Note: the PDK is modified. The flow below ran on ASAP7 with modified .lib files, in which the cells' delays, pin capacitances and power were randomly rescaled. The results are therefore not those of the original ASAP7. The other PDK files (.lef, .gds, wire RC) are unchanged.

$ cat src/rtl/cpsr_unit_pkg.sv
// Shared flag indices, condition encodings and ALU opcodes for the execute pipeline.
package cpsr_unit_pkg;

  localparam int FLAGSW = 4;
  localparam int Z_I    = 0;
  localparam int C_I    = 1;
  localparam int N_I    = 2;
  localparam int V_I    = 3;

  typedef enum logic [3:0] {
    COND_EQ = 4'b0000,
    COND_NE = 4'b0001,
    COND_CS = 4'b0010,
    COND_CC = 4'b0011,
    COND_MI = 4'b0100,
    COND_PL = 4'b0101,
    COND_VS = 4'b0110,
    COND_VC = 4'b0111,
    COND_HI = 4'b1000,
    COND_LS = 4'b1001,
    COND_GE = 4'b1010,
    COND_LT = 4'b1011,
    COND_GT = 4'b1100,
    COND_LE = 4'b1101,
    COND_AL = 4'b1110,
    COND_NV = 4'b1111
  } cond_e;

  typedef enum logic [3:0] {
    ALU_AND = 4'b0000,
    ALU_EOR = 4'b0001,
    ALU_SUB = 4'b0010,
    ALU_RSB = 4'b0011,
    ALU_ADD = 4'b0100,
    ALU_ADC = 4'b0101,
    ALU_SBC = 4'b0110,
    ALU_RSC = 4'b0111,
    ALU_TST = 4'b1000,
    ALU_TEQ = 4'b1001,
    ALU_CMP = 4'b1010,
    ALU_CMN = 4'b1011,
    ALU_ORR = 4'b1100,
    ALU_MOV = 4'b1101,
    ALU_BIC = 4'b1110,
    ALU_MVN = 4'b1111
  } alu_op_e;

endpackage

$ cat src/rtl/cpsr_unit_if.sv
// Execute/decode-side flag bus between the pipeline and the CPSR unit.
interface cpsr_unit_if #(parameter int FLAGSW = 4);

  logic              ex_valid;
  logic              ex_setflags;
  logic [FLAGSW-1:0] ex_flags;
  logic [FLAGSW-1:0] ex_wmask;
  logic              flush;
  logic [3:0]        id_cond;
  logic              id_pass;
  logic              carry_fwd;
  logic [FLAGSW-1:0] cpsr;
  logic              pend_valid;

  modport master (
    output ex_valid, ex_setflags, ex_flags, ex_wmask, flush, id_cond,
    input  id_pass, carry_fwd, cpsr, pend_valid
  );

  modport slave (
    input  ex_valid, ex_setflags, ex_flags, ex_wmask, flush, id_cond,
    output id_pass, carry_fwd, cpsr, pend_valid
  );

endinterface

$ cat src/rtl/cpsr_unit_cond_eval.sv
// Combinational ARM condition-code evaluator; shared with the branch unit.
module cond_eval
  import cpsr_unit_pkg::*;
(
  input  logic [3:0] cond,
  input  logic [3:0] flags,
  output logic       pass
);

  logic z, c, n, v;

  assign z = flags[Z_I];
  assign c = flags[C_I];
  assign n = flags[N_I];
  assign v = flags[V_I];

  always_comb begin
    pass = 1'b0;
    case (cond_e'(cond))
      COND_EQ: pass = z;
      COND_NE: pass = ~z;
      COND_CS: pass = c;
      COND_CC: pass = ~c;
      COND_MI: pass = n;
      COND_PL: pass = ~n;
      COND_VS: pass = v;
      COND_VC: pass = ~v;
      COND_HI: pass = c & ~z;
      COND_LS: pass = ~c | z;
      COND_GE: pass = (n == v);
      COND_LT: pass = (n != v);
      COND_GT: pass = ~z & (n == v);
      COND_LE: pass = z | (n != v);
      COND_AL: pass = 1'b1;
      COND_NV: pass = 1'b0;
      default: pass = 1'b0;
    endcase
  end

endmodule

$ cat src/rtl/cpsr_unit.sv
// Condition flag register with a one-deep pending write stage and a
// forwarding path so decode sees flags from in-flight instructions.
module cpsr_unit
  import cpsr_unit_pkg::*;
#(
  parameter int FLAGSW = cpsr_unit_pkg::FLAGSW
) (
  input logic         clk,
  input logic         nrst,
  cpsr_unit_if.slave  bus
);

  logic [FLAGSW-1:0] cpsr_q, cpsr_d;
  logic [FLAGSW-1:0] pend_flags_q, pend_flags_d;
  logic [FLAGSW-1:0] pend_mask_q, pend_mask_d;
  logic              pend_valid_q, pend_valid_d;

  logic              req;
  logic              take;
  logic [FLAGSW-1:0] pend_merged;
  logic [FLAGSW-1:0] base;
  logic [FLAGSW-1:0] eff;

  assign req  = bus.ex_valid & bus.ex_setflags & (|bus.ex_wmask);
  assign take = req & ~bus.flush;

  assign pend_merged = (pend_mask_q & pend_flags_q) | (~pend_mask_q & cpsr_q);

  // Flush does not hide the pending entry from decode in the flush cycle itself.
  assign base = pend_valid_q ? pend_merged : cpsr_q;
  assign eff  = take ? ((bus.ex_wmask & bus.ex_flags) | (~bus.ex_wmask & base)) : base;

  always_comb begin
    cpsr_d       = cpsr_q;
    pend_flags_d = pend_flags_q;
    pend_mask_d  = pend_mask_q;
    pend_valid_d = 1'b0;
    if (!bus.flush) begin
      if (pend_valid_q) cpsr_d = pend_merged;
      if (req) begin
        pend_valid_d = 1'b1;
        pend_flags_d = bus.ex_flags;
        pend_mask_d  = bus.ex_wmask;
      end
    end
  end

  always_ff @(posedge clk or negedge nrst) begin
    if (!nrst) begin
      cpsr_q       <= '0;
      pend_flags_q <= '0;
      pend_mask_q  <= '0;
      pend_valid_q <= 1'b0;
    end else begin
      cpsr_q       <= cpsr_d;
      pend_flags_q <= pend_flags_d;
      pend_mask_q  <= pend_mask_d;
      pend_valid_q <= pend_valid_d;
    end
  end

  cond_eval u_cond_eval (
    .cond  (bus.id_cond),
    .flags (eff[3:0]),
    .pass  (bus.id_pass)
  );

  assign bus.carry_fwd  = eff[C_I];
  assign bus.cpsr       = cpsr_q;
  assign bus.pend_valid = pend_valid_q;

endmodule

$ cat src/flat_wrapper.sv
// flat-port wrapper written by rule: the top's interface ports become plain ports
module cpsr_unit_flat import cpsr_unit_pkg::*;
#(
  parameter int FLAGSW = cpsr_unit_pkg::FLAGSW
)
  (clk, nrst, bus_ex_valid, bus_ex_setflags, bus_ex_flags, bus_ex_wmask, bus_flush, bus_id_cond, bus_id_pass, bus_carry_fwd, bus_cpsr, bus_pend_valid);
  cpsr_unit_if #(.FLAGSW(FLAGSW)) bus_i ();
  input logic clk;
  input logic nrst;
  input wire logic [$bits(bus_i.ex_valid)-1:0] bus_ex_valid;
  input wire logic [$bits(bus_i.ex_setflags)-1:0] bus_ex_setflags;
  input wire logic [$bits(bus_i.ex_flags)-1:0] bus_ex_flags;
  input wire logic [$bits(bus_i.ex_wmask)-1:0] bus_ex_wmask;
  input wire logic [$bits(bus_i.flush)-1:0] bus_flush;
  input wire logic [$bits(bus_i.id_cond)-1:0] bus_id_cond;
  output wire logic [$bits(bus_i.id_pass)-1:0] bus_id_pass;
  output wire logic [$bits(bus_i.carry_fwd)-1:0] bus_carry_fwd;
  output wire logic [$bits(bus_i.cpsr)-1:0] bus_cpsr;
  output wire logic [$bits(bus_i.pend_valid)-1:0] bus_pend_valid;
  assign bus_i.ex_valid = bus_ex_valid;
  assign bus_i.ex_setflags = bus_ex_setflags;
  assign bus_i.ex_flags = bus_ex_flags;
  assign bus_i.ex_wmask = bus_ex_wmask;
  assign bus_i.flush = bus_flush;
  assign bus_i.id_cond = bus_id_cond;
  assign bus_id_pass = bus_i.id_pass;
  assign bus_carry_fwd = bus_i.carry_fwd;
  assign bus_cpsr = bus_i.cpsr;
  assign bus_pend_valid = bus_i.pend_valid;
  cpsr_unit #(.FLAGSW(FLAGSW)) u_core (.clk(clk), .nrst(nrst), .bus(bus_i));
endmodule
$ cat config.mk
export PLATFORM = asap7
export DESIGN_NAME = cpsr_unit_flat
export DESIGN_NICKNAME = d
export VERILOG_FILES = /design/src/rtl/cpsr_unit_pkg.sv /design/src/rtl/cpsr_unit_if.sv /design/src/rtl/cpsr_unit_cond_eval.sv /design/src/rtl/cpsr_unit.sv /design/src/flat_wrapper.sv
export SDC_FILE = /design/constraint.sdc
export NUM_CORES = 1
export LEC_CHECK = 0
export BC_NLDM_LIB_FILES = /design/modified/asap7sc7p5t_AO_RVT_FF_nldm_211120.lib /design/modified/asap7sc7p5t_INVBUF_RVT_FF_nldm_220122.lib /design/modified/asap7sc7p5t_OA_RVT_FF_nldm_211120.lib /design/modified/asap7sc7p5t_SIMPLE_RVT_FF_nldm_211120.lib /design/modified/asap7sc7p5t_SEQ_RVT_FF_nldm_220123.lib
export BUFFER_PORTS_ARGS = -buffer_cell BUFx3_ASAP7_75t_R
export CAP_MARGIN = 20
export CORE_MARGIN = 1
export CORE_UTILIZATION = 47
export CORNER = BC
export DETAILED_ROUTE_END_ITERATION = 12
export PLACE_DENSITY = 0.71
export SYNTH_ARGS = -nofsm -noshare
export SYNTH_HDL_FRONTEND = slang
export SYNTH_HIERARCHICAL = 1
export SYNTH_MINIMUM_KEEP_SIZE = 0
export SYNTH_SLANG_ARGS = --single-unit
$ cat constraint.sdc
# times in ps, capacitances in fF
create_clock -name clk -period 470 [get_ports clk]
set_clock_uncertainty 5 [all_clocks]
set_input_delay 47 -clock clk [delete_from_list [all_inputs] [get_ports clk]]
set_output_delay 47 -clock clk [all_outputs]
set_load 1 [all_outputs]
$ cat asap7_excerpts/config.mk
# Excerpt of asap7/config.mk
# The design's config.mk overrides what is set with ?=.
export DONT_USE_CELLS          = *x1p*_ASAP7* *xp*_ASAP7*
export DONT_USE_CELLS          += SDF* ICG*
export IO_PLACER_H             ?= M4
export IO_PLACER_V             ?= M5
export MIN_ROUTING_LAYER       ?= M2
export MIN_CLK_ROUTING_LAYER   ?= M4
export MAX_ROUTING_LAYER       ?= M7
$ cat asap7_excerpts/tech.lef
# Excerpt of asap7/lef/asap7_tech_1x_201209.lef
LAYER M2
  TYPE ROUTING ;
  DIRECTION HORIZONTAL ;
  WIDTH 0.018 ;
  PITCH 0.045 0.036 ;
END M2
LAYER M3
  TYPE ROUTING ;
  DIRECTION VERTICAL ;
  PITCH 0.036 ;
  WIDTH 0.018 ;
END M3
LAYER M4
  TYPE ROUTING ;
  DIRECTION HORIZONTAL ;
  PITCH 0.048 ;
  WIDTH 0.024 ;
END M4
LAYER M5
  TYPE ROUTING ;
  DIRECTION VERTICAL ;
  PITCH 0.048 ;
  WIDTH 0.024 ;
END M5
LAYER M6
  TYPE ROUTING ;
  DIRECTION HORIZONTAL ;
  PITCH 0.064 ;
  WIDTH 0.032 ;
END M6
LAYER M7
  TYPE ROUTING ;
  DIRECTION VERTICAL ;
  PITCH 0.064 ;
  WIDTH 0.032 ;
  TYPE ROUTING ;
  DIRECTION VERTICAL ;
END M7
# Excerpt of asap7/lef/asap7sc7p5t_28_R_1x_220121a.lef
SITE asap7sc7p5t
  CLASS CORE ;
  SIZE 0.054 BY 0.270 ;
END asap7sc7p5t
$ cat asap7_excerpts/setRC.tcl
# Excerpt of asap7/setRC.tcl
# Resistance in kohm and capacitance in fF, per um of wire. Final timing uses extracted values instead.
set_layer_rc -layer M2 -resistance 4.62311E-02 -capacitance 1.84542E-01
set_layer_rc -layer M3 -resistance 3.63251E-02 -capacitance 1.53955E-01
set_layer_rc -layer M4 -resistance 2.03083E-02 -capacitance 1.89434E-01
set_layer_rc -layer M5 -resistance 1.93005E-02 -capacitance 1.71593E-01
set_layer_rc -layer M6 -resistance 1.18619E-02 -capacitance 1.76146E-01
set_layer_rc -layer M7 -resistance 1.25311E-02 -capacitance 1.47030E-01
set_wire_rc -signal -resistance 3.23151E-02 -capacitance 1.73323E-01
set_wire_rc -clock -resistance 5.13971E-02 -capacitance 1.44549E-01
$ cat asap7_excerpts/modified/cells.lib
/* modified .lib: these are not the original PDK's values */
/* Excerpt of the modified library that the flow read. It holds, for a selection of cell families,
   the type with the most instances after synthesis (run 1). It also covers part of the worst setup
   path after layout (run 1). Some of that path's arcs have their delay table, with only the index
   points near the path's slews and loads. Of an arc's conditions, only those that set its delay on
   the path are kept. The other tables are samples, cut to their first index points. All files have
   the units and conditions of the first. Everything else is left out. */
/* /design/modified/asap7sc7p5t_AO_RVT_FF_nldm_211120.lib (modified) */
library (asap7sc7p5t_AO_RVT_FF_nldm_211120) {
  delay_model : table_lookup;
  capacitive_load_unit (1,ff);
  leakage_power_unit : "1pW";
  time_unit : "1ps";
  voltage_unit : "1V";
  input_threshold_pct_fall : 50;
  input_threshold_pct_rise : 50;
  nom_voltage : 0.77;
  output_threshold_pct_fall : 50;
  output_threshold_pct_rise : 50;
  slew_lower_threshold_pct_fall : 10;
  slew_lower_threshold_pct_rise : 10;
  slew_upper_threshold_pct_fall : 90;
  slew_upper_threshold_pct_rise : 90;
  lu_table_template (delay_template_7x7_x1) {
    variable_1 : input_net_transition;
    variable_2 : total_output_net_capacitance;
  }
  power_lut_template (power_template_7x7_x1) {
    variable_1 : input_transition_time;
    variable_2 : total_output_net_capacitance;
  }
  cell (AO21x1_ASAP7_75t_R) {
    area : 0.08748;
    leakage_power () {
      value : 91.8569;
    }
    pin (Y) {
      direction : output;
      function : "(A1 * A2) + (B)";
      timing () {
        related_pin : "A2";
        timing_sense : positive_unate;
        timing_type : combinational;
        cell_rise (delay_template_7x7_x1) {
          index_1 ("5, 10, 20");
          index_2 ("0.72, 1.44");
          values ( \
            "14.4969, 17.1533", \
            "16.1144, 18.7672", \
            "18.6537, 21.3713" \
          );
        }
      }
      internal_power () {
        related_pin : "B";
        when : "(!A1 * !A2)";
        rise_power (power_template_7x7_x1) {
          index_1 ("5, 10, 20");
          index_2 ("0.72, 1.44, 2.88");
          values ( \
            "0.124563, 0.130423, 0.135505", \
            "0.118582, 0.123404, 0.128664", \
            "0.11508, 0.119451, 0.125006" \
          );
        }
      }
    }
    pin (A1) {
      direction : input;
      capacitance : 0.843211;
    }
    pin (A2) {
      direction : input;
      capacitance : 0.862475;
    }
    pin (B) {
      direction : input;
      capacitance : 0.86287;
    }
  }
  cell (AO221x2_ASAP7_75t_R) {
    area : 0.16038;
    pin (Y) {
      direction : output;
      function : "(A1 * A2) + (B1 * B2) + (C)";
      timing () {
        related_pin : "A2";
        timing_sense : positive_unate;
        timing_type : combinational;
        when : "(A1 * !B1 * !B2 * !C)";
        cell_rise (delay_template_7x7_x1) {
          index_1 ("10, 20");
          index_2 ("1.44, 2.88");
          values ( \
            "28.8586, 32.2492", \
            "31.164, 34.5547" \
          );
        }
      }
    }
    pin (A1) {
      direction : input;
      capacitance : 0.712564;
    }
    pin (A2) {
      direction : input;
      capacitance : 0.665623;
    }
    pin (B1) {
      direction : input;
      capacitance : 0.776055;
    }
    pin (B2) {
      direction : input;
      capacitance : 0.730498;
    }
    pin (C) {
      direction : input;
      capacitance : 0.726237;
    }
  }
}
/* /design/modified/asap7sc7p5t_INVBUF_RVT_FF_nldm_220122.lib (modified) */
library (asap7sc7p5t_INVBUF_RVT_FF_nldm_211120) {
  lu_table_template (delay_template_7x7_x1) {
    variable_1 : input_net_transition;
    variable_2 : total_output_net_capacitance;
  }
  power_lut_template (power_template_7x7_x1) {
    variable_1 : input_transition_time;
    variable_2 : total_output_net_capacitance;
  }
  cell (BUFx3_ASAP7_75t_R) {
    area : 0.08748;
    pin (Y) {
      direction : output;
      function : "A";
      timing () {
        related_pin : "A";
        timing_sense : positive_unate;
        timing_type : combinational;
        cell_rise (delay_template_7x7_x1) {
          index_1 ("5, 10, 20");
          index_2 ("1.44, 2.88");
          values ( \
            "13.5709, 15.5267", \
            "15.3595, 17.2898", \
            "18.5158, 20.4691" \
          );
        }
      }
    }
    pin (A) {
      direction : input;
      capacitance : 0.943178;
    }
  }
  cell (BUFx6f_ASAP7_75t_R) {
    area : 0.1458;
    leakage_power () {
      value : 490.548;
    }
    pin (Y) {
      direction : output;
      function : "A";
    }
    pin (A) {
      direction : input;
      capacitance : 1.8131;
    }
  }
  cell (INVx1_ASAP7_75t_R) {
    area : 0.04374;
    leakage_power () {
      value : 58.0568;
    }
    pin (Y) {
      direction : output;
      function : "!A";
      timing () {
        related_pin : "A";
        timing_sense : negative_unate;
        timing_type : combinational;
        cell_rise (delay_template_7x7_x1) {
          index_1 ("20, 40");
          index_2 ("0.72, 1.44, 2.88");
          values ( \
            "7.90457, 10.5147, 14.6276", \
            "10.5402, 14.0014, 19.511" \
          );
        }
      }
      internal_power () {
        related_pin : "A";
        rise_power (power_template_7x7_x1) {
          index_1 ("5, 10");
          index_2 ("0.72, 1.44");
          values ( \
            "0.243538, 0.250821", \
            "0.234485, 0.238869" \
          );
        }
      }
    }
    pin (A) {
      direction : input;
      capacitance : 0.991388;
    }
  }
}
/* /design/modified/asap7sc7p5t_OA_RVT_FF_nldm_211120.lib (modified) */
library (asap7sc7p5t_OA_RVT_FF_nldm_211120) {
  lu_table_template (delay_template_7x7_x1) {
    variable_1 : input_net_transition;
    variable_2 : total_output_net_capacitance;
  }
  cell (OA31x2_ASAP7_75t_R) {
    area : 0.2187;
    pin (Y) {
      direction : output;
      function : "(A1 * B1) + (A2 * B1) + (A3 * B1)";
      timing () {
        related_pin : "A1";
        timing_sense : positive_unate;
        timing_type : combinational;
        cell_rise (delay_template_7x7_x1) {
          index_1 ("10, 20, 40");
          index_2 ("1.44, 2.88");
          values ( \
            "18.5717, 20.8963", \
            "21.0279, 23.3413", \
            "25.6131, 27.8717" \
          );
        }
      }
    }
    pin (A1) {
      direction : input;
      capacitance : 1.13316;
    }
    pin (A2) {
      direction : input;
      capacitance : 1.13815;
    }
    pin (A3) {
      direction : input;
      capacitance : 1.34408;
    }
    pin (B1) {
      direction : input;
      capacitance : 0.64515;
    }
  }
  cell (OAI21x1_ASAP7_75t_R) {
    area : 0.11664;
    leakage_power () {
      value : 125.457;
    }
    pin (Y) {
      direction : output;
      function : "(!A1 * !A2) + (!B)";
    }
    pin (A1) {
      direction : input;
      capacitance : 1.43748;
    }
    pin (A2) {
      direction : input;
      capacitance : 1.25155;
    }
    pin (B) {
      direction : input;
      capacitance : 1.59951;
    }
  }
}
/* /design/modified/asap7sc7p5t_SIMPLE_RVT_FF_nldm_211120.lib (modified) */
library (asap7sc7p5t_SIMPLE_RVT_FF_nldm_250407) {
  lu_table_template (delay_template_7x7) {
    variable_1 : input_net_transition;
    variable_2 : total_output_net_capacitance;
  }
  cell (AND2x2_ASAP7_75t_R) {
    area : 0.08748;
    cell_leakage_power : 121.548;
    leakage_power () {
      value : 121.548;
    }
    pin (Y) {
      direction : output;
      function : "(A * B)";
      timing () {
        related_pin : "A";
        timing_sense : positive_unate;
        timing_type : combinational;
        cell_rise (delay_template_7x7) {
          index_1 ("5, 10, 20");
          index_2 ("1.44, 2.88, 5.76");
          values ( \
            "13.487, 15.7964, 19.7801", \
            "14.3872, 16.6944, 20.6729", \
            "15.9938, 18.3132, 22.3035" \
          );
        }
      }
    }
    pin (A) {
      direction : input;
      capacitance : 0.797393;
    }
    pin (B) {
      direction : input;
      capacitance : 0.813586;
    }
  }
  cell (NAND3x1_ASAP7_75t_R) {
    area : 0.16038;
    cell_leakage_power : 145.187;
    leakage_power () {
      value : 145.187;
    }
    pin (Y) {
      direction : output;
      function : "(!A) + (!B) + (!C)";
      timing () {
        related_pin : "A";
        timing_sense : negative_unate;
        timing_type : combinational;
        cell_rise (delay_template_7x7) {
          index_1 ("5, 10");
          index_2 ("0.72, 1.44, 2.88");
          values ( \
            "6.55924, 8.5438, 12.2971", \
            "8.03067, 9.96756, 13.7238" \
          );
        }
      }
    }
    pin (A) {
      direction : input;
      capacitance : 1.40647;
    }
    pin (B) {
      direction : input;
      capacitance : 1.36814;
    }
    pin (C) {
      direction : input;
      capacitance : 1.32008;
    }
  }
  cell (NOR2x1_ASAP7_75t_R) {
    area : 0.08748;
    cell_leakage_power : 63.7633;
    leakage_power () {
      value : 63.7633;
    }
    pin (Y) {
      direction : output;
      function : "(!A * !B)";
      timing () {
        related_pin : "A";
        timing_sense : negative_unate;
        timing_type : combinational;
        cell_rise (delay_template_7x7) {
          index_1 ("5, 10");
          index_2 ("0.72, 1.44, 2.88");
          values ( \
            "5.01103, 6.40619, 9.13493", \
            "5.91112, 7.35081, 10.0932" \
          );
        }
      }
    }
    pin (A) {
      direction : input;
      capacitance : 1.24196;
    }
    pin (B) {
      direction : input;
      capacitance : 1.25878;
    }
  }
  cell (OR2x2_ASAP7_75t_R) {
    area : 0.08748;
    cell_leakage_power : 119.615;
    leakage_power () {
      value : 119.615;
    }
    pin (Y) {
      direction : output;
      function : "(A) + (B)";
      timing () {
        related_pin : "A";
        timing_sense : positive_unate;
        timing_type : combinational;
        cell_fall (delay_template_7x7) {
          index_1 ("20, 40, 80");
          index_2 ("1.44, 2.88, 5.76");
          values ( \
            "17.4357, 19.5725, 23.1362", \
            "20.4284, 22.6364, 26.2973", \
            "24.7413, 27.068, 30.8555" \
          );
        }
      }
    }
    pin (A) {
      direction : input;
      capacitance : 0.608566;
    }
    pin (B) {
      direction : input;
      capacitance : 0.606365;
    }
  }
  cell (TIEHIx1_ASAP7_75t_R) {
    area : 0.04374;
    cell_leakage_power : 1.34051;
    leakage_power () {
      value : 1.34051;
    }
    pin (H) {
      direction : output;
      function : "1";
    }
  }
  cell (XNOR2x2_ASAP7_75t_R) {
    area : 0.16038;
    cell_leakage_power : 370.476;
    leakage_power () {
      value : 370.476;
    }
    pin (Y) {
      direction : output;
      function : "(A * B) + (!A * !B)";
      timing () {
        related_pin : "A";
        timing_sense : non_unate;
        timing_type : combinational;
        cell_rise (delay_template_7x7) {
          index_1 ("5, 10");
          index_2 ("1.44, 2.88, 5.76");
          values ( \
            "17.625, 19.5523, 23.0125", \
            "18.6071, 20.539, 23.9957" \
          );
        }
      }
    }
    pin (A) {
      direction : input;
      capacitance : 1.13635;
    }
    pin (B) {
      direction : input;
      capacitance : 1.06506;
    }
  }
}
/* /design/modified/asap7sc7p5t_SEQ_RVT_FF_nldm_220123.lib (modified) */
library (asap7sc7p5t_SEQ_RVT_FF_nldm_220123) {
  lu_table_template (delay_template_7x7) {
    variable_1 : input_net_transition;
    variable_2 : total_output_net_capacitance;
  }
  power_lut_template (passive_power_template_7x1) {
    variable_1 : input_transition_time;
  }
  cell (DFFASRHQNx1_ASAP7_75t_R) {
    area : 0.37908;
    leakage_power () {
      value : 297.447;
    }
    pin (QN) {
      direction : output;
      function : "IQN";
      timing () {
        related_pin : "CLK";
        timing_sense : non_unate;
        timing_type : rising_edge;
        cell_fall (delay_template_7x7) {
          index_1 ("20, 40, 80");
          index_2 ("2.88, 5.76, 11.52, 23.04");
          values ( \
            "37.3023, 44.3329, 55.6716, 75.8952", \
            "40.3228, 47.359, 58.7047, 78.9531", \
            "44.3464, 51.3794, 62.7372, 82.9973" \
          );
        }
      }
    }
    pin (CLK) {
      direction : input;
      capacitance : 0.689318;
      internal_power () {
        when : "(!D * !RESETN * !SETN * !QN)";
        rise_power (passive_power_template_7x1) {
          index_1 ("5, 10, 20");
          values ( \
            "0.518475, 0.510973, 0.503707" \
          );
        }
      }
    }
    pin (D) {
      direction : input;
      capacitance : 0.854098;
    }
    pin (RESETN) {
      direction : input;
      capacitance : 1.09999;
    }
    pin (SETN) {
      direction : input;
      capacitance : 1.59531;
    }
    ff (IQN,IQNN) {
      clear : "!SETN";
      clocked_on : "CLK";
      next_state : "!D";
      preset : "!RESETN";
    }
  }
}
(results with the modified .lib)
Word level (Yosys, flattened, before mapping)

Cells that the tools add are included.

Multiplexer cells: 5
Reduce and logical (&&, ||, !) cells: 3
Bitwise gates (word level): 20
Equality and inequality tests: 17

Operators with widths:

| kind                                                                   | count |
|---|---|
| 4-bit equality test (second input constant)                            | 8 |
| 4-bit bitwise AND                                                      | 4 |
| 4-bit by 3-bit equality test with 1-bit output (second input constant) | 4 |
| 1-bit one-hot mux with 16 select lines                                 | 1 |
| 4-bit by 2-bit equality test with 1-bit output (second input constant) | 2 |
| 4-bit 2-to-1 mux                                                       | 2 |
| 4-bit NOT                                                              | 2 |
| 4-bit OR                                                               | 2 |
| 1-bit bitwise AND                                                      | 5 |
| 1-bit NOT                                                              | 5 |
| 4-bit by 1-bit equality test with 1-bit output (second input constant) | 1 |
| 4-bit logical NOT                                                      | 1 |
| 4-bit OR reduction                                                     | 1 |
| 1-bit 2-to-1 mux                                                       | 2 |
| 1-bit OR                                                               | 2 |
| 2-bit AND reduction                                                    | 1 |
| 1-bit equality test                                                    | 1 |
| 1-bit != test                                                          | 1 |

Output and inout bits: 7
Register bits after elaboration: 13
Word-level logic and storage cells: 49

Longest topological paths before layout

Gate-level depths: netlist (run 1).

Word-level depth: 10
Mapped depth: 9
Mapped depth without buffers: 8

Modules after synthesis

The synthesis (run 1) kept the hierarchy.

Modules (own cells, without submodules):

| module    | cells each | seq. area each (µm²) | area an instance (µm²) | instances |
|---|---|---|---|---|
| cpsr_unit | 80         | 4.928                | 11.197                 | 1 |
| cond_eval | 35         | 0.000                | 3.601                  | 1 |

Worst setup path before layout (run 1)

Ideal clock, no wire load.

Path kind: input -> output
From: input port bus_ex_valid
To: output port bus_id_pass
Stages: 9
Data required time: 418.0 ps
Path slack: 186.0 ps
Arrival time: 232.0 ps
Path through: AND2x2 > BUFx6f > NAND3x1 > AO21x1 > NOR2x1 > AO21x1 > AO221x2 > AO211x2 > OA31x2

Word-level cells in the longest chain between the ends: 7

RTL lines:

| element                                                     | line                                                 | text |
|---|---|---|
| start, declared                                             | flat_wrapper.sv:10                                   | `input wire logic [$bits(bus_i.ex_valid)-1:0] bus_ex_valid;` |
| 1-bit bitwise AND * (2 in a row)                            | cpsr_unit.sv:24                                      | `assign req = bus.ex_valid & bus.ex_setflags & (\|bus.ex_wmask);` |
| 1-bit bitwise AND *                                         | cpsr_unit.sv:25                                      | `assign take = req & ~bus.flush;` |
| 4-bit 2-to-1 mux *                                          | cpsr_unit.sv:31                                      | `assign eff = take ? ((bus.ex_wmask & bus.ex_flags) \| (~bus.ex_wmask & base)) : base;` |
| named net u_core.eff[2]                                     | cpsr_unit.sv:22                                      | `logic [FLAGSW-1:0] eff;` |
| 1-bit != test / 1-bit equality test (equally long branches) | --                                                   |  |
| 1-bit OR / 1-bit bitwise AND (equally long branches)        | cpsr_unit_cond_eval.sv:33, cpsr_unit_cond_eval.sv:32 |  |
| 1-bit one-hot mux with 16 select lines *                    | cpsr_unit_cond_eval.sv:19                            | `case (cond_e'(cond))` |
| end, declared                                               | flat_wrapper.sv:16                                   | `output wire logic [$bits(bus_i.id_pass)-1:0] bus_id_pass;` |

The timed path passes the listed nets; every way through them passes the cells marked *.

Worst setup path in the final report (run 1)

From: register u_core.pend_valid_q, in the netlist u_core/bus.pend_valid
To: output port bus_id_pass

Word-level cells in the longest chain between the ends: 7

RTL lines:

| element                                                     | line                                                 | text |
|---|---|---|
| start, declared                                             | cpsr_unit.sv:16                                      | `logic pend_valid_q, pend_valid_d;` |
| start signal, assigned                                      | cpsr_unit.sv:58                                      | `pend_valid_q <= pend_valid_d;` |
| 4-bit 2-to-1 mux *                                          | cpsr_unit.sv:30                                      | `assign base = pend_valid_q ? pend_merged : cpsr_q;` |
| 4-bit bitwise AND                                           | cpsr_unit.sv:31                                      |  |
| 4-bit OR                                                    | cpsr_unit.sv:31                                      |  |
| 4-bit 2-to-1 mux *                                          | cpsr_unit.sv:31                                      |  |
| named net u_core.eff[3]                                     | cpsr_unit.sv:22                                      |  |
| 1-bit != test / 1-bit equality test (equally long branches) | --                                                   |  |
| 1-bit OR / 1-bit bitwise AND (equally long branches)        | cpsr_unit_cond_eval.sv:33, cpsr_unit_cond_eval.sv:32 |  |
| 1-bit one-hot mux with 16 select lines *                    | cpsr_unit_cond_eval.sv:19                            |  |

Marks and branches as above.

The excerpt's cells in the synthesized netlist (run 1)

Instances and area:

| cell type                     | count | total area (µm²) |
|---|---|---|
| INVx1                         | 21    | 0.919 |
| DFFASRHQNx1                   | 13    | 4.928 |
| AO21x1                        | 13    | 1.137 |
| AND2x2                        | 7     | 0.612 |
| OAI21x1                       | 6     | 0.700 |
| OR2x2                         | 5     | 0.437 |
| NAND3x1                       | 4     | 0.642 |
| BUFx6f                        | 2     | 0.292 |
| NOR2x1                        | 2     | 0.175 |
| OA31x2                        | 1     | 0.219 |
| AO221x2                       | 1     | 0.160 |
| XNOR2x2                       | 1     | 0.160 |
| BUFx3                         | 1     | 0.087 |
| TIEHIx1                       | 1     | 0.044 |
| types not in the excerpt (17) | 37    | 4.287 |
| all cells                     | 115   | 14.799 |

Worst setup path after layout (run 1), arc by arc

With extracted wires. A load is pins plus wire; the timer also models wire resistance, so a delay can differ from the table's value at that load.

Path kind: register -> output
Clock arrival at the launching flip-flop: 39.1 ps

Arcs:

| cell type   | timing arc | edges        | input wire delay (ps) | input transition (ps) | fanout | load (fF) | arc delay (ps) | arrival at the output (ps) |
|---|---|---|---|---|---|---|---|---|
| DFFASRHQNx1 | CLK to QN  | rise to fall | 0.0                   | 23.5                  | 9      | 10.52     | 53.5           | 92.6 |
| OR2x2       | A to Y     | fall to fall | 0.5                   | 49.3                  | 1      | 0.88      | 20.5           | 113.6 |
| OA21x2      | A2 to Y    | fall to fall | 0.1                   | 6.5                   | 2      | 2.00      | 15.1           | 128.8 |
| AO21x1      | A2 to Y    | fall to fall | 0.1                   | 8.0                   | 4      | 3.78      | 26.0           | 154.9 |
| INVx1       | A to Y     | fall to rise | 0.5                   | 26.4                  | 2      | 2.01      | 13.4           | 168.7 |
| AO21x1      | A2 to Y    | rise to rise | 0.2                   | 17.1                  | 1      | 0.97      | 18.8           | 187.8 |
| AO221x2     | A2 to Y    | rise to rise | 0.1                   | 11.1                  | 1      | 1.32      | 28.8           | 216.7 |
| AO211x2     | A2 to Y    | rise to rise | 0.1                   | 12.1                  | 1      | 1.23      | 24.8           | 241.5 |
| OA31x2      | A1 to Y    | rise to rise | 0.1                   | 10.3                  | 1      | 0.96      | 17.9           | 259.5 |
| BUFx3       | A to Y     | rise to rise | 0.0                   | 6.8                   | 1      | 1.10      | 13.7           | 273.3 |

Arrival time: 273.4 ps
Data required time: 418.0 ps
Path slack: 144.6 ps

(results with the modified .lib)
==> impl_metrics.json, run 1 <==
{
  "ant_nets": 0,
  "nets": 167,
  "drt_pass1_iterations": 3,
  "clock_latency_ps": 39,
  "fillers": 168,
  "grt_pass1_wl_um": 461,
  "leakage_nw": 13.70,
  "cp-end-kind": "primary output",
  "finalSetupViolations": 0,
  "routed_wirelength_um": 287,
  "ir_drop_uv": 3604,
  "die_y_um": 7.611,
  "path_clk_slew_ps": 23,
  "seq_area_frac_synth_pct": 33.30,
  "cts_buffer_depth": 2,
  "cts_root_buf": "BUFx2",
  "synth_top_area_share_pct": 33.30,
  "die_width_um": 7.611,
  "relSlewSlack_pct": 78.48,
  "start_util_pct": 49.27,
  "layoutNonFillerInstCount": 189,
  "syn_area_um2": 14.80,
  "grt-ovfl-total": 0,
  "finalCritPeriodShare_pct": 69.23,
  "hold_viol": 0,
  "synth_cell_type_count": 31,
  "synth-simple-area-share_pct": 28.57,
  "grt_pass1_vias": 1109,
  "cts_hold_buf": 0,
  "r2r_slack_ps": 349,
  "yosysTopAreaCell": "DFFASRHQNx1",
  "cp.required_ps": 418,
  "arrival_ps": 273,
  "ys.flop_type": "DFFASRHQNx1",
  "routabilityCongestion": 0.4900,
  "yosys-top-cells-count": "INVx1 (21), AO21x1 (13), DFFASRHQNx1 (13)",
  "wl_m2_um": 108,
  "io_pins": 24,
  "ys_top_cells_by_area": "DFFASRHQNx1 (33%), AO21x1 (7.7%), INVx1 (6.2%), OAI21x1 (4.7%), NAND3x1 (4.3%)",
  "via_per_inst": 6.344,
  "synth_compound_area_share_pct": 26.60,
  "drt_iter0_markers": 64,
  "synthCells": 115,
  "worstSetupStartpointType": "flip-flop",
  "cpMostUsedCell": "AO21x1",
  "cts_setup_buffers": 0,
  "run_status": "finished clean",
  "coreArea_um2": 30.03,
  "cts_made_buffers": 3,
  "routed-via-count": 1199,
  "yosysMostFrequentCell": "INVx1",
  "wl_m3_um": 139,
  "cts_resized": 0,
  "critPathSlowestCell": "DFFASRHQNx1",
  "maxCapViolations": 0,
  "portBuffers": 23,
  "cp_max_fo": 9,
  "hpwl_um": 227.5,
  "grt_max_degree": 22,
  "drv_slew": 0,
  "power.density_mw_per_mm2": 10210,
  "period_minus_slack_ps": 325.4,
  "tightest_slew_ps": 68.85,
  "synth_xor_area_share_pct": 1.084,
  "synth_comb_area_leader": "simple AND/OR/NAND/NOR gates",
  "yosys_warnings": 34,
  "cp_num_buf_inv": 2,
  "crit_type": "reg2out",
  "route.m4.wl_um": 23,
  "path_cells": "OR2x2, OA21x2, AO21x1, INVx1, AO21x1, AO221x2, AO211x2, OA31x2, BUFx3",
  "synth_seq_cells": 13,
  "fp.dieArea_um2": 57.93,
  "timing.fmax_mhz": 3073,
  "hold_class": "in2async",
  "htreeDepth": 1,
  "area.growth.synth_to_final_pct": 23.45,
  "rsz0062_at_grt": "no",
  "clock_sinks": 13,
  "drive_above_1_share_pct": 42.95,
  "drc": 0,
  "cts_tree": "done",
  "wl_per_cell_um": 1.519,
  "row_count": 20,
  "cp_top_family": "compound AO/OA/AOI/OAI gates",
  "synth-async-reset-ratio_pct": 100.0,
  "grt.total_usage_pct": 6.101,
  "synth_fa_ha_area_share_pct": 0,
  "placed_cells": 185,
  "tns_ps": 0,
  "hold_slack_ps": 10.83,
  "cpPeakStageDelay_ps": 53,
  "post-route-util_pct": 60.83,
  "syn_avg_cell_area_um2": 0.1287,
  "antenna_cells": 0
}
-- metal layers --
| layer | track usage [%] | share of wire (%) |
|---|---|---|
| M5 | 2.165 | 5.6 |
| M2 | 13.01 | 38 |
| M4 | 2.544 | 8.0 |
| M7 | 0 | 0 |
| M3 | 12.27 | 48 |
| M6 | 0 | 0 |
-- cell type report --
cell class	count	area, µm²	share of cell area (%)
multi-input cells	74	8.325	45.57
flip-flops and latches	13	4.928	26.98
repair buffers	23	2.012	11.01
well taps	40	1.166	6.385
inverters	22	0.9769	5.347
tie cells	13	0.5686	3.113
clock buffers	4	0.2916	1.596
-- logic make-up (layout without fill, tap and decap cells) --
logic type                after synthesis  count (layout)
DFF                                    13              13
xor gates and xnor gates                1               1
and+or+nand+nor                        39              39
other                                   1              13
buffers and inverters                  27              49
AOI/OAI and AO/OA                      34              34
-- cells in the final DEF, fill, tap and decap left out, types with 2 or more instances in the layout --
cell type	Yosys	routed
NOR2x1	2	2
DFFASRHQNx1	13	13
OR2x2	5	5
INVx1	21	21
BUFx3	1	23
AND4x1	5	5
OA21x2	5	5
TIEHIx1	1	13
NAND3x1	4	4
AO21x1	13	13
AND3x1	5	5
OAI21x1	6	6
AND2x2	7	7
AO32x2	4	4
AND4x2	5	5
BUFx2	2	4
-- registers in the layout (all words and copies together) (netlist names) --
name,flops
u_core/bus.cpsr,4
u_core/pend_flags_q,4
u_core/pend_mask_q,4
u_core/bus.pend_valid,1
-- per-stage QoR --
step	total power [W]	instance area (µm²)	setup WS, ps
after CTS	0.0001873	18.27	143.9
after detailed placement	0.0001585	17.98	147.0
after global routing	0.0001917	18.27	135.6
final	0.0001865	18.27	144.6
after floorplan	0.0001396	15.32	186.0
after global placement	0.0001578	17.98	152.6
-- final timing paths --
path                                   startpoint                      to  depth (start not counted)
max                         u_core/bus.pend_valid             bus_id_pass                          9
min                                          nrst   u_core/bus.pend_valid                          1
max reg2reg                 u_core/bus.pend_valid      u_core/bus.cpsr[0]                          3
min reg2reg                u_core/pend_flags_q[1]  u_core/pend_flags_q[1]                          2
max in group asynchronous                    nrst  u_core/pend_flags_q[1]                          1
min in group clk                  bus_ex_wmask[1]   u_core/pend_mask_q[1]                          2
-- power by group --
part | total (W) | switching, W | internal [W]
clock network | 0.0000296 | 0.0000171 | 0.0000125
logic | 0.0000831 | 0.0000370 | 0.0000461
registers | 0.0000737 | 0.00000743 | 0.0000663
total | 0.000186 | 0.0000616 | 0.000125
-- worst reg2reg max path: cells and delay by family, from the launching register on --
kind | cells | stage delay, ps
compound gates | 2 | 31
flops | 1 | 54
simple gates | 1 | 22
(Power assumes the default switching activity.)
==> inputs of run 2 (changes only) <==
Clock period 470 ps to 320 ps, I/O delays scaled along.
(results with the modified .lib)
==> run 2 against run 1 <==
Against the previous run:
- die area unchanged
- non-clock buffer count up 1
- largest cell class unchanged
- core utilization up 0.24 points
- sequential cell count unchanged
- sequential power up 47%
- sequential share of layout area down 0.11 points
==> impl_metrics.json, run 2 (synthesis results as in run 1) <==
{
  "hold_class": "in2async",
  "routed-via-count": 1175,
  "fp.dieArea_um2": 57.93,
  "cpMostUsedCell": "AO21x1",
  "leakage_nw": 13.78,
  "clock_sinks": 13,
  "p_int_w": 0.0001836,
  "pre_cts_ws_ps": 26.98,
  "drive_above_1_share_pct": 43.33,
  "relSlewSlack_pct": 78.74,
  "portBuffers": 23,
  "setup_slack_ps": 9.320,
  "clock_latency_ps": 39,
  "cpPeakStageDelay_ps": 53,
  "wl_per_cell_um": 1.500,
  "power_switching_w": 0.00009048,
  "layout_commonest_cell": "BUFx3",
  "drt_pass1_iterations": 3,
  "pwr-share-clk_pct": 15.9,
  "grt_pass1_vias": 1109,
  "cts_buffer_depth": 2,
  "power.density_mw_per_mm2": 14950,
  "maxCapViolations": 0,
  "cp_max_fo": 9,
  "p_total_w": 0.0002741,
  "layout_common_cells": "BUFx3 (23), INVx1 (21), AO21x1 (13), DFFASRHQNx1 (13), TIEHIx1 (13)",
  "cts_root_buf": "BUFx2",
  "period_minus_slack_ps": 310.7,
  "critPathSlowestCell": "DFFASRHQNx1",
  "drt_iter0_markers": 49,
  "cts_tree": "done",
  "arrival_ps": 274,
  "io_pins": 24,
  "antenna_cells": 0,
  "ant_nets": 0,
  "timing.fmax_mhz": 3219,
  "via_per_inst": 6.184,
  "routed.top_layer": "M5",
  "path_cells": "OR2x2, OA21x2, AO21x1, INVx1, AO21x1, AO221x2, AO211x2, OA31x2, BUFx3",
  "worstSetupStartpointType": "flip-flop",
  "htreeDepth": 1,
  "row_count": 20,
  "ir_drop_uv": 5293,
  "grt_pass1_wl_um": 461,
  "wl_m3_um": 138,
  "cts_made_buffers": 3,
  "finalCritPeriodShare_pct": 97.09,
  "nets": 168,
  "grt_max_degree": 22,
  "hold_viol": 0,
  "finalSetupViolations": 0,
  "drc": 0,
  "crit_type": "reg2out",
  "coreArea_um2": 30.03,
  "tightest_slew_ps": 68.02,
  "die_width_um": 7.611,
  "cp.required_ps": 283,
  "routed_wirelength_um": 285,
  "rsz0062_at_grt": "no",
  "die_y_um": 7.611,
  "tns_ps": 0,
  "switching_share_pct": 33.01,
  "routabilityCongestion": 0.4900,
  "grt-ovfl-total": 0,
  "cp-end-kind": "primary output",
  "start_util_pct": 49.27,
  "wl_m2_um": 106,
  "run_status": "finished clean",
  "p_comb_share_pct": 44.6,
  "hpwl_um": 227.5,
  "cts_resized": 0,
  "area.growth.synth_to_final_pct": 23.94,
  "route.m4.wl_um": 23,
  "drv_slew": 0,
  "power_frac_seq_pct": 39.5,
  "grt.total_usage_pct": 6.101,
  "path_clk_slew_ps": 25
}
==> run 2: power groups by stage <==
stage          sequential [W]  combinational (W)  clock (W)
2_1_floorplan        0.000109          0.0000958          0
3_3_place_gp         0.000110           0.000121          0
3_5_place_dp         0.000111           0.000122          0
4_1_cts              0.000108           0.000122  0.0000445
5_1_grt              0.000109           0.000126  0.0000464
6_report             0.000108           0.000122  0.0000435
==> run 2: path summary, 6_finish.rpt <==
kind                                   startpoint                endpoint  slack [ps]  cells past startpoint
min                                          nrst      u_core/bus.cpsr[0]          10                      2
max reg2reg                 u_core/bus.pend_valid      u_core/bus.cpsr[0]         199                      3
max                         u_core/bus.pend_valid             bus_id_pass           9                      9
min in group clk                  bus_ex_wmask[0]   u_core/pend_mask_q[0]          15                      2
min reg2reg                u_core/pend_flags_q[1]  u_core/pend_flags_q[1]          40                      2
max in group asynchronous                    nrst  u_core/pend_flags_q[1]         290                      2
==> run 2: repair_timing <==
| item | 4_1_cts | 5_1_grt |
|---|---|---|
| endpoints found under the hold margin | 13 | 0 |
| hold buffers | 1 | 0 |
| setup buffers | 0 | 0 |
==> run 2: layer usage <==
| layer | track usage (%) | up-vias |
|---|---|---|
| M1 | - | 458 |
| M2 | 13.01 | 619 |
| M3 | 12.27 | 80 |
| M4 | 2.544 | 18 |
| M5 | 2.165 | 0 |
| M6 | 0 | 0 |
| M7 | 0 | - |
==> run 2: layout make-up <==
class | instances | area [µm²]
clock buffers | 4 | 0.2916
fillers | 170 | 11.69
inverters | 22 | 0.9769
multi-input cells | 74 | 8.325
flip-flops and latches | 13 | 4.928
well taps | 40 | 1.166
tie cells | 13 | 0.5686
repair buffers | 24 | 2.085
==> run 2: critical path, delay by kind of cell (launching register included) <==
family | cells | cell delay, ps
compound gates | 6 | 132
buf+inv | 2 | 27
flops | 1 | 53
simple gates | 1 | 21
==> run 2: stage by stage <==
| step | hold WS, ps | utilization (%) | cells | cell area [µm²] |
|---|---|---|---|---|
| finish | 9.926 | 61.07 | 190 | 18.34 |
| global route | 8.926 | 61.07 | 190 | 18.34 |
| CTS | 8.977 | 61.07 | 190 | 18.34 |
| detailed placement | 37.96 | 59.85 | 185 | 17.98 |
| global placement | 38.01 | 59.85 | 185 | 17.98 |
| floorplan | 14.66 | - | 127 | 15.32 |
==> inputs of run 3 (changes only) <==
Settings changed: CELL_PAD_IN_SITES_DETAIL_PLACEMENT set to 1, CELL_PAD_IN_SITES_GLOBAL_PLACEMENT set to 1, CORE_ASPECT_RATIO set to 0.5, CORE_UTILIZATION 47 to 42, PLACE_DENSITY 0.71 to unset, PLACE_DENSITY_LB_ADDON set to 0.1, SKIP_CTS_REPAIR_TIMING set to 1.
(results with the modified .lib)
==> run 3 against run 2 <==
Against the previous run:
- sequential power about the same
- global-route usage grew 0.18 points
- clock power about the same
- critical path depth grew 1
- sequential cell count unchanged
- combinational power about the same
- first-iteration DRC count decreased by 10%
- final cell count shrank 4.2%
- via count rose by 3.0%
- register-to-register slack worse by 15 ps
- highest routed layer unchanged
- clock-buffer cell count is 1 lower
==> impl_metrics.json, run 3 (synthesis results as in run 1) <==
{
  "place_area_um2": 17.69,
  "ant_nets": 0,
  "nets": 170,
  "hpwl_um": 243.6,
  "finalCritPeriodShare_pct": 97.02,
  "tightest_slew_ps": 72.59,
  "coreArea_um2": 33.68,
  "grt-ovfl-total": 0,
  "period_minus_slack_ps": 310.5,
  "p_comb_share_pct": 45.0,
  "drc": 0,
  "htreeDepth": 1,
  "final_cell_area_um2": 18.21,
  "power.density_mw_per_mm2": 15150,
  "cp.required_ps": 283,
  "finalSetupViolations": 0,
  "cp-end-kind": "primary output",
  "antenna_cells": 0,
  "crit_type": "reg2out",
  "via_per_inst": 6.648,
  "io_pins": 24,
  "portBuffers": 23,
  "area.growth.synth_to_final_pct": 23.05,
  "leakage_nw": 14.22,
  "wl_per_cell_um": 1.736,
  "timing.fmax_mhz": 3221,
  "layout_commonest_cell": "BUFx3",
  "drt_iter0_markers": 44,
  "grt_max_degree": 22,
  "routed_wirelength_um": 316,
  "grt_pass1_vias": 1096,
  "die_width_um": 10.39,
  "worstSetupStartpointType": "flip-flop",
  "hold_class": "in2async",
  "r2r_slack_ps": 184,
  "routabilityCongestion": 0.5447,
  "switching_share_pct": 34.19,
  "p_int_w": 0.0001815,
  "grt_pass1_wl_um": 497,
  "arrival_ps": 273,
  "p_total_w": 0.0002759,
  "tns_ps": 0,
  "cp_max_fo": 8,
  "hold_viol": 0,
  "start_util_pct": 43.94,
  "clock_latency_ps": 41,
  "placed_cells": 175,
  "maxCapViolations": 0,
  "cts_buffer_depth": 2,
  "run_status": "finished clean",
  "ir_drop_uv": 2627,
  "routed-via-count": 1210,
  "cts_tree": "done",
  "fp.dieArea_um2": 64.41,
  "power_frac_seq_pct": 39.1,
  "drive_above_1_share_pct": 44.08,
  "relSlewSlack_pct": 77.32,
  "rsz0062_at_grt": "no",
  "grt.total_usage_pct": 6.284,
  "drt_pass1_iterations": 2,
  "power_switching_w": 0.00009431,
  "pwr-share-clk_pct": 15.9,
  "row_count": 15,
  "die_y_um": 6.197,
  "layout_common_cells": "BUFx3 (25), INVx1 (21), AO21x1 (13), DFFASRHQNx1 (13), TIEHIx1 (13)",
  "path_clk_slew_ps": 27,
  "drv_slew": 0,
  "clock_sinks": 13,
  "layoutNonFillerInstCount": 182,
  "cts_made_buffers": 3,
  "cts_root_buf": "BUFx2"
}
-- run 3: cell count changes in the layout (fill, tap and decap cells not counted) --
cell / change
BUFx3: +2
INVx2: +1
BUFx2: -1
-- run 3: area by class of cell --
type | count | area [µm²]
well taps | 30 | 0.8748
fillers | 255 | 15.47
clock inverters | 1 | 0.05832
multi-input cells | 74 | 8.325
clock buffers | 3 | 0.2187
flip-flops and latches | 13 | 4.928
repair buffers | 26 | 2.260
inverters | 22 | 0.9769
tie cells | 13 | 0.5686
-- run 3: final timing paths --
check,from,to,cells past startpoint
max in group asynchronous,nrst,u_core/bus.cpsr[3],2
max,u_core/bus.pend_valid,bus_id_pass,10
min reg2reg,u_core/pend_flags_q[1],u_core/pend_flags_q[1],2
max reg2reg,u_core/bus.pend_valid,u_core/bus.cpsr[0],4
min in group clk,bus_ex_wmask[0],u_core/pend_mask_q[0],2
min,nrst,u_core/pend_flags_q[0],2
-- run 3: stage by stage --
stage	util [%]	worst slack, ps	hold WS (ps)
after global placement	52.51	32.18	38.10
after global routing	54.07	2.510	6.895
after CTS	53.33	5.948	-5.973
final	54.07	9.549	7.462
after floorplan	-	65.99	14.66
after detailed placement	52.51	27.58	38.33
-- run 3: power groups by stage --
stage                     clock [W]  combinational [W]  sequential (W)
after global placement            0           0.000123        0.000111
after detailed placement          0           0.000123        0.000111
after global routing      0.0000461           0.000129        0.000109
after CTS                 0.0000444           0.000123        0.000108
after floorplan                   0          0.0000958        0.000109
final                     0.0000438           0.000124        0.000108
-- run 3: worst max-delay path: stages, from the launching register on --
cell         delay (ps)
DFFASRHQNx1          50
BUFx3                25
OAI21x1               7
OA21x2               15
AO21x1               25
NAND2x1              12
OA211x2              24
OA221x2              23
AO211x2              21
OA31x2               14
BUFx3                15
-- run 3: layer usage --
layer | wire length (µm) | up-vias | GRT usage (%)
M3 | 136 | 72 | 11.35
M6 | 0 | 0 | 0
M4 | 27 | 15 | 2.615
M7 | 0 | - | 0
M5 | 14 | 0 | 1.954
M2 | 137 | 661 | 14.79
M1 | - | 462 | -
